<file path="config.mk">
export PLATFORM = ihp-sg13g2
export DESIGN_NAME = multi_debouncer
export DESIGN_NICKNAME = d
export VERILOG_FILES = /design/src/rtl/multi_debouncer.sv
export SDC_FILE = /design/constraint.sdc
export NUM_CORES = 1
export LEC_CHECK = 0
export BUFFER_PORTS_ARGS = -buffer_cell sg13g2_buf_2
export CELL_PAD_IN_SITES_DETAIL_PLACEMENT = 0
export CELL_PAD_IN_SITES_GLOBAL_PLACEMENT = 1
export CORE_UTILIZATION = 35
export CTS_CLUSTER_DIAMETER = 150
export DETAILED_ROUTE_END_ITERATION = 6
export PLACE_DENSITY = 0.66
export SLEW_MARGIN = 5
export SYNTH_ARGS = -nofsm -noshare
export SYNTH_HDL_FRONTEND = slang
export SYNTH_SLANG_ARGS = --single-unit
</file>
<file path="constraint.sdc">
create_clock -name clk -period 0.89 [get_ports clk]
set_input_delay 0.178 -clock clk [delete_from_list [all_inputs] [get_ports clk]]
set_output_delay 0.178 -clock clk [all_outputs]
set_load 0.005 [all_outputs]
</file>
<file path="src/rtl/multi_debouncer.sv">
// multi_debouncer: per-channel push-button conditioner.
// Each channel has a two-flop synchroniser, a stable-count debouncer, and press/release edge pulses.
// Optional feature: define AUTO_REPEAT_EN to build the per-channel auto-repeat generator.
// Without that macro, btn_repeat is tied to 0 and HOLD_CYCLES/REPEAT_CYCLES have no effect.

module multi_debouncer #(
    parameter int unsigned CHANNELS        = 4,
    parameter int unsigned DEBOUNCE_CYCLES = 1000,
    parameter int unsigned HOLD_CYCLES     = 50000,
    parameter int unsigned REPEAT_CYCLES   = 10000
) (
    input  logic                clk,
    input  logic                rst_n,
    input  logic [CHANNELS-1:0] btn_in,
    output logic [CHANNELS-1:0] btn_level,
    output logic [CHANNELS-1:0] btn_press,
    output logic [CHANNELS-1:0] btn_release,
    output logic [CHANNELS-1:0] btn_repeat
);

    localparam int unsigned CW   = $clog2(DEBOUNCE_CYCLES + 1);
    localparam int unsigned RMAX = (HOLD_CYCLES > REPEAT_CYCLES) ? HOLD_CYCLES : REPEAT_CYCLES;
    localparam int unsigned RW   = $clog2(RMAX + 1);

    logic [CHANNELS-1:0] sync1;
    logic [CHANNELS-1:0] sync2;
    logic [CW-1:0]       cnt_q [CHANNELS];
    logic [CW-1:0]       cnt_d [CHANNELS];
    logic [CHANNELS-1:0] level_q;
    logic [CHANNELS-1:0] level_d;
    logic [CHANNELS-1:0] press_q;
    logic [CHANNELS-1:0] press_d;
    logic [CHANNELS-1:0] release_q;
    logic [CHANNELS-1:0] release_d;

    // Two-flop synchroniser for the asynchronous button pins
    always_ff @(posedge clk or negedge rst_n) begin
        if (!rst_n) begin
            sync1 <= '0;
            sync2 <= '0;
        end else begin
            sync1 <= btn_in;
            sync2 <= sync1;
        end
    end

    // Debounce next-state: count consecutive samples that disagree with the accepted level
    always_comb begin
        level_d   = level_q;
        press_d   = '0;
        release_d = '0;
        for (int ch = 0; ch < CHANNELS; ch++) begin
            cnt_d[ch] = cnt_q[ch];
            if (sync2[ch] == level_q[ch]) begin
                cnt_d[ch] = '0;
            end else if (cnt_q[ch] == CW'(DEBOUNCE_CYCLES - 1)) begin
                level_d[ch]   = ~level_q[ch];
                press_d[ch]   = ~level_q[ch];
                release_d[ch] = level_q[ch];
                cnt_d[ch]     = '0;
            end else begin
                cnt_d[ch] = cnt_q[ch] + CW'(1);
            end
        end
    end

    // Debounce state and registered level/edge outputs
    always_ff @(posedge clk or negedge rst_n) begin
        if (!rst_n) begin
            level_q   <= '0;
            press_q   <= '0;
            release_q <= '0;
            for (int ch = 0; ch < CHANNELS; ch++) begin
                cnt_q[ch] <= '0;
            end
        end else begin
            level_q   <= level_d;
            press_q   <= press_d;
            release_q <= release_d;
            for (int ch = 0; ch < CHANNELS; ch++) begin
                cnt_q[ch] <= cnt_d[ch];
            end
        end
    end

    assign btn_level   = level_q;
    assign btn_press   = press_q;
    assign btn_release = release_q;

`ifdef AUTO_REPEAT_EN
    typedef enum logic {
        IDLE  = 1'b0,
        ARMED = 1'b1
    } rep_state_t;

    rep_state_t          rstate_q [CHANNELS];
    rep_state_t          rstate_d [CHANNELS];
    logic [RW-1:0]       rcnt_q   [CHANNELS];
    logic [RW-1:0]       rcnt_d   [CHANNELS];
    logic [CHANNELS-1:0] repeat_q;
    logic [CHANNELS-1:0] repeat_d;

    // Repeat next-state: the incoming level decides, so the release cycle can never repeat
    always_comb begin
        repeat_d = '0;
        for (int ch = 0; ch < CHANNELS; ch++) begin
            rstate_d[ch] = rstate_q[ch];
            rcnt_d[ch]   = rcnt_q[ch];
            if (!level_d[ch]) begin
                rstate_d[ch] = IDLE;
                rcnt_d[ch]   = '0;
            end else if (press_d[ch]) begin
                rstate_d[ch] = ARMED;
                rcnt_d[ch]   = RW'(HOLD_CYCLES - 1);
            end else if (rstate_q[ch] == ARMED) begin
                if (rcnt_q[ch] == '0) begin
                    repeat_d[ch] = 1'b1;
                    rcnt_d[ch]   = RW'(REPEAT_CYCLES - 1);
                end else begin
                    rcnt_d[ch] = rcnt_q[ch] - RW'(1);
                end
            end
        end
    end

    // Repeat state and registered repeat pulse
    always_ff @(posedge clk or negedge rst_n) begin
        if (!rst_n) begin
            repeat_q <= '0;
            for (int ch = 0; ch < CHANNELS; ch++) begin
                rstate_q[ch] <= IDLE;
                rcnt_q[ch]   <= '0;
            end
        end else begin
            repeat_q <= repeat_d;
            for (int ch = 0; ch < CHANNELS; ch++) begin
                rstate_q[ch] <= rstate_d[ch];
                rcnt_q[ch]   <= rcnt_d[ch];
            end
        end
    end

    assign btn_repeat = repeat_q;
`else
    // Repeat timing parameters are still part of the interface but drive nothing here
    logic [RW-1:0] unused_repeat_cfg;
    assign unused_repeat_cfg = RW'(HOLD_CYCLES) ^ RW'(REPEAT_CYCLES);

    assign btn_repeat = '0;
`endif

endmodule
</file>
==> qor.yml, run 1 <==
timing:
  timing_max_transition_violations_final: 0
  finalSetupViolations: 8
  worst_slew_margin_rel: 0.9103
  final_hold_viol_count: 0
  layout_worst_path_cycle_share: 1.056
  min_period_ns: 0.9397
  fanout_violations: 1
  setup_tns_ns: -0.1533
  rsz0062_at_grt: "yes"
  fmax_mhz: 1064
  holdWs_ns: 0.1054
  worstMarginPinSlew_ns: 0.2249
  worst_slack_ns: -0.04975
  timing.clock.skew_ns: 0.004467
worst_setup_path:
  critical_path_arrival_ns: 1.15
  critPathRequiredTime_ns: 1.10
  cpPeakStageDelay_ns: 0.22
  critical_path_peak_fanout: 3
  worstSetupPathDepth: 5
  setup.worst_path.end_class: "register"
  reg2reg_from: "cnt_q[33]$_DFF_PN0_"
  setup.worst_path.class: "register to register"
  path_cells: "nand4_1, buf_2, nor3_2, xnor2_1, nor2_1"
  reg2reg_depth: 5
  critical-path-slowest-cell: "sg13g2_nand4_1"
  critPathLaunchType: "register"
  critPathBufInv: 1
  r2r_slack_ns: -0.05
  critical_path.top_delay_family: "simple AND/OR/NAND/NOR gates"
  worstReg2RegEnd: "cnt_q[37]$_DFF_PN0_"
cells_and_area:
  layout-drive-gt1-share: 0.2567
  area_growth_pct: 31.25
  num_antenna_cells: 0
  layout.cell_area.non_filler_sq_um: 6370
  filler_cells_inserted: 773
  finalNetCount: 367
  layout.area.seq_sq_um: 2967
  multi_input_comb_area_sq_um: 1911
  final_core_util: 0.4796
clocking:
  cts.htree.levels: 4
  clock_tree.buffer_depth: 2
  cts_tree: "done"
  clk_transition_reported_paths_ns: 0.03
  clock_sink_count: 60
  root_buffer: "sg13g2_buf_4"
  clock_latency_ns: 0.33
  numCtsBuffers: 17
logic_synthesis:
  ys_top_cells_by_area: "sg13g2_dfrbpq_1, sg13g2_nor2_1, sg13g2_xnor2_1"
  yosysSeqAreaShare: 0.6056
  ys_types: 29
  synth.avg_cell_area_sq_um: 19.18
  ys_warn_count: 1
  yosys.cell_count.top_type: "sg13g2_dfrbpq_1"
  synth_top_cells_by_count: "sg13g2_dfrbpq_1, sg13g2_nor2_1, sg13g2_xnor2_1"
  synth_top_flop_cell: "sg13g2_dfrbpq_1"
  syn-cell-area_sq_um: 4854
  synth_area_leader_cell: "sg13g2_dfrbpq_1"
  register_bit_total_from_synthesis: 60
  netlist_instances: 253
  netlist.area_leader.share: 0.6056
floorplan:
  die_area_sq_um: 23340
  count_of_standard_cell_rows: 30
  initial_utilization: 0.3654
  top_level_ports: 22
  die_height_microns: 152.8
  fp.coreArea_sq_um: 13280
  die-width_microns: 152.8
  taps: 0
detailed_routing:
  routed_length_per_instance_microns: 20.17
  total_vias_in_the_final_route: 2098
  detail_route.vias_per_cell: 5.610
  postRouteAntennaNets: 0
  detail_route.first_pass.iterations: 4
  final_routed_drc_violation_total: 0
  initialDrtViolationCount: 177
  wl_mm: 7.544
power_and_ir_drop:
  p_leak_nw: 467.6
  power.share.switching: 0.1478
  power.net_switching_mw: 0.9191
  p_seq_frac: 0.601
  intPower_mw: 5.299
  power.share.clock: 0.370
  power_per_cell_area_nw_per_um2: 976.2
  worst_ir_drop_vdd_mv: 13.26
  power.combinational.fraction: 0.029
placed_design:
  cell_area_placed_sq_um: 5536
  dp.final_hpwl_mm: 5.212
  port-buffer-count: 17
  place_congestion: 0.4820
global_route:
  vias_in_the_first_global_route: 2187
  grt_remaining_overflow: 0
  grt_start_max_net_pins: 17
  grt_usage: 0.04689
  antenna_found_initial: 0
  grt_pass1_wl_mm: 12.50
run_status:
  violations: "max-fanout violations, negative setup slack"
  outcome: "finished, violations left"
min_path:
  hold_path.class: "primary input to asynchronous set/reset pin"
job:
  maximum_capacitance_violations: 0
-- power groups by stage --
stage / Combinational (mW) / Sequential, mW / Clock [mW]
after global routing: 0.204 / 3.74 / 2.50
final: 0.182 / 3.74 / 2.30
after CTS: 0.183 / 3.73 / 2.37
after detailed placement: 0.170 / 3.77 / 0
after global placement: 0.169 / 3.77 / 0
after floorplan: 0.0572 / 3.77 / 0
-- what timing repair did --
item                       in CTS  in global routing
pin swaps                       3                 23
resized for setup               2                 39
hold buffers                    4                  0
setup buffers                   1                  8
hold endpoints to repair        4                  0
setup endpoints to repair       3                 36
-- metrics by stage --
step	cells	power, mW	setup WS [ns]
after CTS	366	6.286	-0.007884
after global placement	329	3.937	0.006866
after floorplan	256	3.832	-0.02530
final	374	6.219	-0.04975
after global routing	374	6.448	-0.1064
after detailed placement	329	3.939	0.001459
-- final cells by class --
type / count / share of cell area
Sequential cell: 60 / 0.4657
Multi-Input combinational cell: 174 / 0.2999
Timing Repair Buffer: 92 / 0.1421
Clock buffer: 28 / 0.07405
Inverter: 12 / 0.01025
Tie cell: 4 / 0.004557
Clock inverter: 4 / 0.003418
-- layer usage --
metal / global-route usage / wire, microns / part of all wire
Metal2: 0.1155 / 4066 / 0.54
Metal3: 0.07657 / 3405 / 0.45
Metal4: 0 / 72 / 0.0095
Metal5: 0 / 0 / 0
-- sequential cells by signal, summed over array words and instances (netlist names) --
| register | count |
|---|---|
| btn_level | 4 |
| btn_press | 4 |
| btn_release | 4 |
| cnt_q | 40 |
| sync1 | 4 |
| sync2 | 4 |
-- placed cells by master (no fill, tap or decap), drive strengths merged --
| cell type | n |
|---|---|
| dfrbpq | 60 |
| mux2 | 3 |
| or2 | 4 |
| nand4 | 13 |
| nor3 | 13 |
| buf | 116 |
| tielo | 4 |
| and4 | 4 |
| a221oi | 2 |
| and3 | 2 |
| nand3 | 9 |
| nor4 | 7 |
| o21ai | 7 |
| a21o | 1 |
| nand2b | 6 |
| a21oi | 8 |
| xor2 | 13 |
| inv | 16 |
| nor2b | 7 |
| dlygate4sd3 | 4 |
| xnor2 | 17 |
| nand2 | 10 |
| and2 | 5 |
| nor2 | 42 |
| or4 | 1 |
-- worst max-delay path by stage --
stage                             start                        to
floorplan           cnt_q[23]$_DFF_PN0_  btn_level[1]$_DFFE_PN0P_
global placement    cnt_q[12]$_DFF_PN0_       cnt_q[19]$_DFF_PN0_
detailed placement  cnt_q[25]$_DFF_PN0_       cnt_q[29]$_DFF_PN0_
CTS                  cnt_q[5]$_DFF_PN0_  btn_release[3]$_DFF_PN0_
global route        cnt_q[33]$_DFF_PN0_       cnt_q[39]$_DFF_PN0_
finish              cnt_q[33]$_DFF_PN0_       cnt_q[37]$_DFF_PN0_
-- logic make-up after synthesis --
| logic type | after synthesis | synth area share |
|---|---|---|
| AOI/OAI and AO/OA | 18 | 0.03664 |
| xor gates and xnor gates | 30 | 0.08972 |
| buffers and inverters | 18 | 0.02393 |
| DFF | 60 | 0.6056 |
| muxes | 3 | 0.01121 |
| other | 1 | 0.001495 |
| and+or+nand+nor | 123 | 0.2314 |
Power figures use the tool's default switching activity.
==> run 2, diff against run 1 <==
TNS_END_PERCENT = 20   (was default)
==> run 2 against run 1 <==
Compared with the run above:
- critical path type unchanged
- clock skew hardly changed
- global-route usage hardly changed
- highest routed layer unchanged
- final area is 1.6% lower
- setup slack better by 0.017 ns
- count of clock-buffer cells in the layout stayed put
- sequential share of layout area is 0.73 points higher
- the flow still finishes with violations (max-fanout violations, negative setup slack)
- sequential power hardly changed
==> qor.yml, run 2 (synthesized netlist as in run 1, its figures left out) <==
cells_and_area:
  layout-drive-gt1-share: 0.2187  # was 0.2567
  finalNetCount: 368  # was 367
  final_cell_mix: "sg13g2_buf_1, sg13g2_dfrbpq_1, sg13g2_nor2_1, sg13g2_buf_2, sg13g2_buf_8"  # unchanged
  filler_cells_inserted: 776  # was 773
  layout.cell_area.non_filler_sq_um: 6269  # was 6370 sq um
  layout.area.seq_sq_um: 2965  # was 2967 sq um
  regMostFlops: "cnt_q"  # unchanged
  area_growth_pct: 29.16  # was 31.25%
  final_core_util: 0.4720  # was 0.4796
  final_common_cell: "sg13g2_buf_1"  # unchanged
  number_of_flip_flops_under_the_largest_register_name: 40  # unchanged
  multi_input_comb_area_sq_um: 1882  # was 1911 sq um
  num_antenna_cells: 0  # unchanged
detailed_routing:
  wl_mm: 7.570  # was 7.544 mm
  detail_route.first_pass.iterations: 4  # unchanged
  detail_route.vias_per_cell: 5.552  # was 5.610
  initialDrtViolationCount: 87  # was 177
  routed_length_per_instance_microns: 20.19  # was 20.17 microns
  total_vias_in_the_final_route: 2082  # was 2098
  postRouteAntennaNets: 0  # unchanged
  final_routed_drc_violation_total: 0  # unchanged
power_and_ir_drop:
  p_seq_frac: 0.603  # was 0.601
  intPower_mw: 5.289  # was 5.299 mW
  p_leak_nw: 472.1  # was 467.6 nW
  power.share.clock: 0.369  # was 0.370
  worst_ir_drop_vdd_mv: 7.567  # was 13.26 mV
  power.share.switching: 0.1469  # was 0.1478
  p_total_mw: 6.200  # was 6.219 mW
  power_per_cell_area_nw_per_um2: 989.0  # was 976.2 nW/um^2
  power.net_switching_mw: 0.9109  # was 0.9191 mW
  power.combinational.fraction: 0.028  # was 0.029
timing:
  timing.clock.skew_ns: 0.004025  # was 0.004467 ns
  rsz0062_at_grt: "yes"  # unchanged
  layout_worst_path_cycle_share: 1.037  # was 1.056
  fanout_violations: 1  # unchanged
  final_hold_viol_count: 0  # unchanged
  finalSetupViolations: 4  # was 8
  min_period_ns: 0.9226  # was 0.9397 ns
  worst_slack_ns: -0.03256  # was -0.04975 ns
  worst_slew_margin_rel: 0.9120  # was 0.9103
  timing_max_transition_violations_final: 0  # unchanged
  setup_tns_ns: -0.07127  # was -0.1533 ns
  fmax_mhz: 1084  # was 1064 MHz
  worstMarginPinSlew_ns: 0.2207  # was 0.2249 ns
worst_setup_path:
  setup.worst_path.class: "register to register"  # unchanged
  critPathLaunchType: "register"  # unchanged
  path_cells: "and4_2, nand4_1, mux2_1, nor4_2"  # was nand4_1, buf_2, nor3_2, xnor2_1, nor2_1
  cpPeakStageDelay_ns: 0.20  # was 0.22 ns
  critPathBufInv: 0  # was 1
  critical_path.top_delay_family: "simple AND/OR/NAND/NOR gates"  # unchanged
  critical_path_arrival_ns: 1.11  # was 1.15 ns
  critical-path-slowest-cell: "sg13g2_and4_2"  # was sg13g2_nand4_1
  critPathRequiredTime_ns: 1.08  # was 1.10 ns
  critical_path_peak_fanout: 3  # unchanged
  setup.worst_path.end_class: "register"  # unchanged
clocking:
  clock_tree.buffer_depth: 2  # unchanged
  clock_latency_ns: 0.32  # was 0.33 ns
  root_buffer: "sg13g2_buf_4"  # unchanged
  numCtsBuffers: 17  # unchanged
  clock_sink_count: 60  # unchanged
  clk_transition_reported_paths_ns: 0.03  # about the same
  cts_tree: "done"  # unchanged
  cts.htree.levels: 4  # unchanged
run_status:
  outcome: "finished, violations left"  # unchanged
  violations: "max-fanout violations, negative setup slack"  # unchanged
floorplan:
  die_height_microns: 152.8  # unchanged
  top_level_ports: 22  # unchanged
  initial_utilization: 0.3654  # unchanged
  taps: 0  # unchanged
  die_area_sq_um: 23340  # unchanged
  die-width_microns: 152.8  # unchanged
  count_of_standard_cell_rows: 30  # unchanged
  fp.coreArea_sq_um: 13280  # unchanged
placed_design:
  pre_cts_ws_ns: -0.03906  # was 0.001459 ns
  port-buffer-count: 17  # unchanged
  place_congestion: 0.4829  # was 0.4820
  dp.final_hpwl_mm: 5.455  # was 5.212 mm
  cell_area_placed_sq_um: 5525  # was 5536 sq um
job:
  maximum_capacitance_violations: 0  # unchanged
global_route:
  vias_in_the_first_global_route: 2203  # was 2187
  grt_pass1_wl_mm: 12.56  # was 12.50 mm
  grt_usage: 0.04672  # was 0.04689
  grt_start_max_net_pins: 17  # unchanged
  antenna_found_initial: 0  # unchanged
  grt_remaining_overflow: 0  # unchanged
min_path:
  hold_path.class: "primary input to asynchronous set/reset pin"  # unchanged
## run 2: cell count changes in the layout (fill, tap and decap cells not counted), moves of 2 or more
cell / change
sg13g2_buf_1: +7
sg13g2_buf_2: -2
sg13g2_buf_8: -5
sg13g2_nor2_1: +2
sg13g2_nor2_2: -2
sg13g2_nor3_1: +3
sg13g2_nor3_2: -3
## run 2: per-stage QoR
step                instances  hold slack, ns
CTS                       370          0.1326
detailed placement        334          0.1864
global route              375          0.1245
finish                    375          0.1408
floorplan                 256          0.1836
global placement          334          0.1842
## run 2: repair_timing
action / in CTS / in global routing
cloned: 0 / 0
setup buffers: 0 / 5
endpoints found under the hold margin: 4 / 0
gates resized for setup: 12 / 19
hold buffers: 4 / 0
pin swaps: 4 / 11
endpoints found under the setup margin: 14 / 38
## run 2: power by group through the flow
stage	clock network [mW]	registers [mW]	logic, mW
2_1_floorplan	0	3.77	0.0571
3_3_place_gp	0	3.77	0.158
3_5_place_dp	0	3.77	0.157
4_1_cts	2.35	3.73	0.170
5_1_grt	2.47	3.74	0.194
6_report	2.29	3.74	0.173
## run 2: worst register-to-register path: stages, from the launching register on
cell,delay [ns]
sg13g2_dfrbpq_2,0.19
sg13g2_and4_2,0.20
sg13g2_nand4_1,0.14
sg13g2_mux2_1,0.17
sg13g2_nor4_2,0.09
## run 2: worst paths after layout
path / to / cells past startpoint / slack [ns] / start
setup / recovery: cnt_q[19]$_DFF_PN0_ / 4 / -0.03 / cnt_q[15]$_DFF_PN0_
hold / removal: cnt_q[5]$_DFF_PN0_ / 2 / 0.14 / rst_n
setup reg to reg: cnt_q[19]$_DFF_PN0_ / 4 / -0.03 / cnt_q[15]$_DFF_PN0_
hold reg to reg: sync2[0]$_DFF_PN0_ / 0 / 0.19 / sync1[0]$_DFF_PN0_
max in group asynchronous: cnt_q[36]$_DFF_PN0_ / 3 / 0.55 / rst_n
min in group clk: sync2[0]$_DFF_PN0_ / 0 / 0.19 / sync1[0]$_DFF_PN0_
## run 2: layout make-up
| type | instances | share of cell area |
|---|---|---|
| tie cells | 4 | 0.004631 |
| flip-flops and latches | 60 | 0.4729 |
| clock buffers | 28 | 0.07525 |
| clock inverters | 4 | 0.003473 |
| multi-input cells | 174 | 0.3001 |
| repair buffers | 93 | 0.1331 |
| inverters | 12 | 0.01042 |
## run 2: per-layer routing
metal / global-route usage / vias to the layer above / share of wire / routed length [microns]
Metal4: 0 / 0 / 0.012 / 88
Metal2: 0.1157 / 919 / 0.56 / 4232
Metal1: - / 1140 / - / -
Metal3: 0.07583 / 23 / 0.43 / 3249
Metal5: 0 / - / 0 / 0
==> run 3, diff against run 2 <==
CTS_BUF_LIST = sg13g2_buf_8   (was default)
==> run 3 against run 2 <==
Compared with the run above:
- the flow still finishes with violations (max-fanout violations, negative setup slack)
- non-clock buffer count decreased by 4
- die area is the same
- count of clock-buffer cells in the layout down 11
- first-iteration DRC count up 4.6%
- flip-flop and latch count stayed put
- clock power down 2%
- hold slack worse by 0.095 ns
- wire length decreased by 1.3%
- largest power group unchanged
- highest routed layer unchanged
==> qor.yml, run 3 (synthesized netlist as in run 1, its figures left out) <==
timing:
  setup_tns_ns: -0.05261  # was -0.07127 ns
  worstMarginPinSlew_ns: 0.2127  # was 0.2207 ns
  holdWs_ns: 0.04626  # was 0.1408 ns
  fanout_violations: 1  # unchanged
  finalSetupViolations: 3  # was 4
  timing.clock.skew_ns: 0.003845  # was 0.004025 ns
  min_period_ns: 0.9194  # was 0.9226 ns
  rsz0062_at_grt: "yes"  # unchanged
  timing_max_transition_violations_final: 0  # unchanged
  worst_slack_ns: -0.02941  # was -0.03256 ns
  fmax_mhz: 1088  # was 1084 MHz
  final_hold_viol_count: 0  # unchanged
  layout_worst_path_cycle_share: 1.033  # was 1.037
  worst_slew_margin_rel: 0.9152  # was 0.9120
power_and_ir_drop:
  power.share.clock: 0.364  # was 0.369
  power.share.switching: 0.1499  # was 0.1469
  intPower_mw: 5.221  # was 5.289 mW
  power.net_switching_mw: 0.9208  # was 0.9109 mW
  power_per_cell_area_nw_per_um2: 1002  # was 989.0 nW/um^2
  power.combinational.fraction: 0.026  # was 0.028
  p_leak_nw: 476.7  # was 472.1 nW
  p_seq_frac: 0.609  # was 0.603
  worst_ir_drop_vdd_mv: 9.604  # was 7.567 mV
floorplan:
  initial_utilization: 0.3654  # unchanged
  count_of_standard_cell_rows: 30  # unchanged
  top_level_ports: 22  # unchanged
  die_area_sq_um: 23340  # unchanged
  die-width_microns: 152.8  # unchanged
  taps: 0  # unchanged
  fp.coreArea_sq_um: 13280  # unchanged
  die_height_microns: 152.8  # unchanged
cells_and_area:
  layout-drive-gt1-share: 0.2102  # was 0.2187
  filler_cells_inserted: 789  # was 776
  number_of_flip_flops_under_the_largest_register_name: 40  # unchanged
  finalNetCount: 364  # was 368
  final_cell_mix: "sg13g2_buf_1, sg13g2_dfrbpq_1, sg13g2_nor2_1, sg13g2_buf_2, sg13g2_inv_1"  # was sg13g2_buf_1, sg13g2_dfrbpq_1, sg13g2_nor2_1, sg13g2_buf_2, sg13g2_buf_8
  regMostFlops: "cnt_q"  # unchanged
  final_common_cell: "sg13g2_buf_1"  # unchanged
  area_growth_pct: 26.36  # was 29.16%
  num_antenna_cells: 0  # unchanged
placed_design:
  place_congestion: 0.4829  # unchanged
  pre_cts_ws_ns: -0.03906  # unchanged
  dp.final_hpwl_mm: 5.455  # unchanged
  port-buffer-count: 17  # unchanged
clocking:
  cts_tree: "done"  # unchanged
  numCtsBuffers: 17  # unchanged
  clock_tree.buffer_depth: 2  # unchanged
  clock_latency_ns: 0.22  # was 0.32 ns
  clk_transition_reported_paths_ns: 0.03  # about the same
  root_buffer: "sg13g2_buf_8"  # was sg13g2_buf_4
  cts.htree.levels: 4  # unchanged
  cts_hold_bufs: 0  # was 4
  clock_sink_count: 60  # unchanged
global_route:
  grt_remaining_overflow: 0  # unchanged
  grt_start_max_net_pins: 17  # unchanged
  grt_pass1_wl_mm: 12.45  # was 12.56 mm
  antenna_found_initial: 0  # unchanged
  vias_in_the_first_global_route: 2186  # was 2203
  grt_usage: 0.04651  # was 0.04672
worst_setup_path:
  setup.worst_path.end_class: "register"  # unchanged
  critPathLaunchType: "register"  # unchanged
  reg2reg_depth: 4  # unchanged
  critical_path_peak_fanout: 3  # unchanged
  r2r_slack_ns: -0.03  # about the same
  critPathRequiredTime_ns: 0.97  # was 1.08 ns
  worstReg2RegEnd: "cnt_q[19]$_DFF_PN0_"  # unchanged
  reg2reg_from: "cnt_q[11]$_DFF_PN0_"  # was cnt_q[15]$_DFF_PN0_
  critical_path.startpoint: "cnt_q[11]$_DFF_PN0_"  # was cnt_q[15]$_DFF_PN0_
  worstSetupEndpoint: "cnt_q[19]$_DFF_PN0_"  # unchanged
  critical_path_arrival_ns: 1.00  # was 1.11 ns
  setup.worst_path.class: "register to register"  # unchanged
detailed_routing:
  detail_route.first_pass.iterations: 4  # unchanged
  wl_mm: 7.468  # was 7.570 mm
  wl_metal4_microns: 84  # was 88 microns
  detail_route.vias_per_cell: 5.536  # was 5.552
  final_routed_drc_violation_total: 0  # unchanged
  postRouteAntennaNets: 0  # unchanged
  routed_length_per_instance_microns: 20.13  # was 20.19 microns
  total_vias_in_the_final_route: 2054  # was 2082
  metal3_length_mm: 3.208  # was 3.249 mm
  wirelength_metal2_mm: 4.175  # was 4.232 mm
  initialDrtViolationCount: 91  # was 87
run_status:
  outcome: "finished, violations left"  # unchanged
  violations: "max-fanout violations, negative setup slack"  # unchanged
min_path:
  hold_path.class: "primary input to register"  # was primary input to asynchronous set/reset pin
job:
  maximum_capacitance_violations: 0  # unchanged
[run 3: changes by cell type in the layout (fill, tap and decap cells not counted), moves of 2 or more]
cell                  previous run  this run
sg13g2_buf_1                    67        57
sg13g2_nor4_2                    5         3
sg13g2_dlygate4sd3_1             4         0
sg13g2_inv_1                    16        27
sg13g2_nor4_1                    2         4
[run 3: worst min-delay path by stage]
stage	from	end	slack [ns]	cells after the start
6_report	btn_in[0]	sync1[0]$_DFF_PN0_	0.05	1
2_1_floorplan	sync1[0]$_DFF_PN0_	sync2[0]$_DFF_PN0_	0.18	0
3_5_place_dp	sync1[2]$_DFF_PN0_	sync2[2]$_DFF_PN0_	0.19	0
4_1_cts	btn_in[1]	sync1[1]$_DFF_PN0_	0.03	1
5_1_grt	btn_in[0]	sync1[0]$_DFF_PN0_	0.02	1
3_3_place_gp	sync1[3]$_DFF_PN0_	sync2[3]$_DFF_PN0_	0.18	0
[run 3: worst max-delay path, stage by stage, from the launching register on]
cell	delay (ns)
sg13g2_dfrbpq_2	0.19
sg13g2_and4_2	0.20
sg13g2_nand4_1	0.14
sg13g2_mux2_1	0.17
sg13g2_nor4_2	0.09
[run 3: final cells by class]
class                   instances  area [sq um]  share of cell area
repair buffers                 89         738.5              0.1204
clock buffers                  17         401.0             0.06538
clock inverters                15         81.65             0.01331
flip-flops and latches         60          2967              0.4837
inverters                      12         65.32             0.01065
tie cells                       4         29.03            0.004734
multi-input cells             174          1851              0.3018
[run 3: per-layer routing]
layer / share of wire / up-vias / track usage
Metal3: 0.43 / 22 / 0.07508
Metal2: 0.56 / 896 / 0.1157
Metal4: 0.011 / 0 / 0
Metal5: 0 / - / 0
Metal1: - / 1136 / -
[run 3: metrics by stage]
| step | instances | instance area, sq um | power, mW | util |
|---|---|---|---|---|
| after floorplan | 256 | 4881 | 3.829 | - |
| after global placement | 334 | 5525 | 3.923 | 0.4160 |
| after detailed placement | 334 | 5525 | 3.924 | 0.4160 |
| after CTS | 366 | 6033 | 6.187 | 0.4542 |
| after global routing | 371 | 6133 | 6.338 | 0.4617 |
| final | 371 | 6133 | 6.142 | 0.4617 |
[run 3: repair_timing]
action                                  in CTS  in global routing
pin swaps                                    5                 10
setup buffers                                0                  5
gates resized for setup                      8                 17
endpoints found under the setup margin      13                 36
[run 3: power groups by stage]
| stage | sequential, mW | clock, mW | combinational (mW) |
|---|---|---|---|
| 6_report | 3.74 | 2.24 | 0.161 |
| 3_5_place_dp | 3.77 | 0 | 0.157 |
| 2_1_floorplan | 3.77 | 0 | 0.0571 |
| 4_1_cts | 3.74 | 2.29 | 0.159 |
| 5_1_grt | 3.75 | 2.41 | 0.182 |
| 3_3_place_gp | 3.77 | 0 | 0.158 |
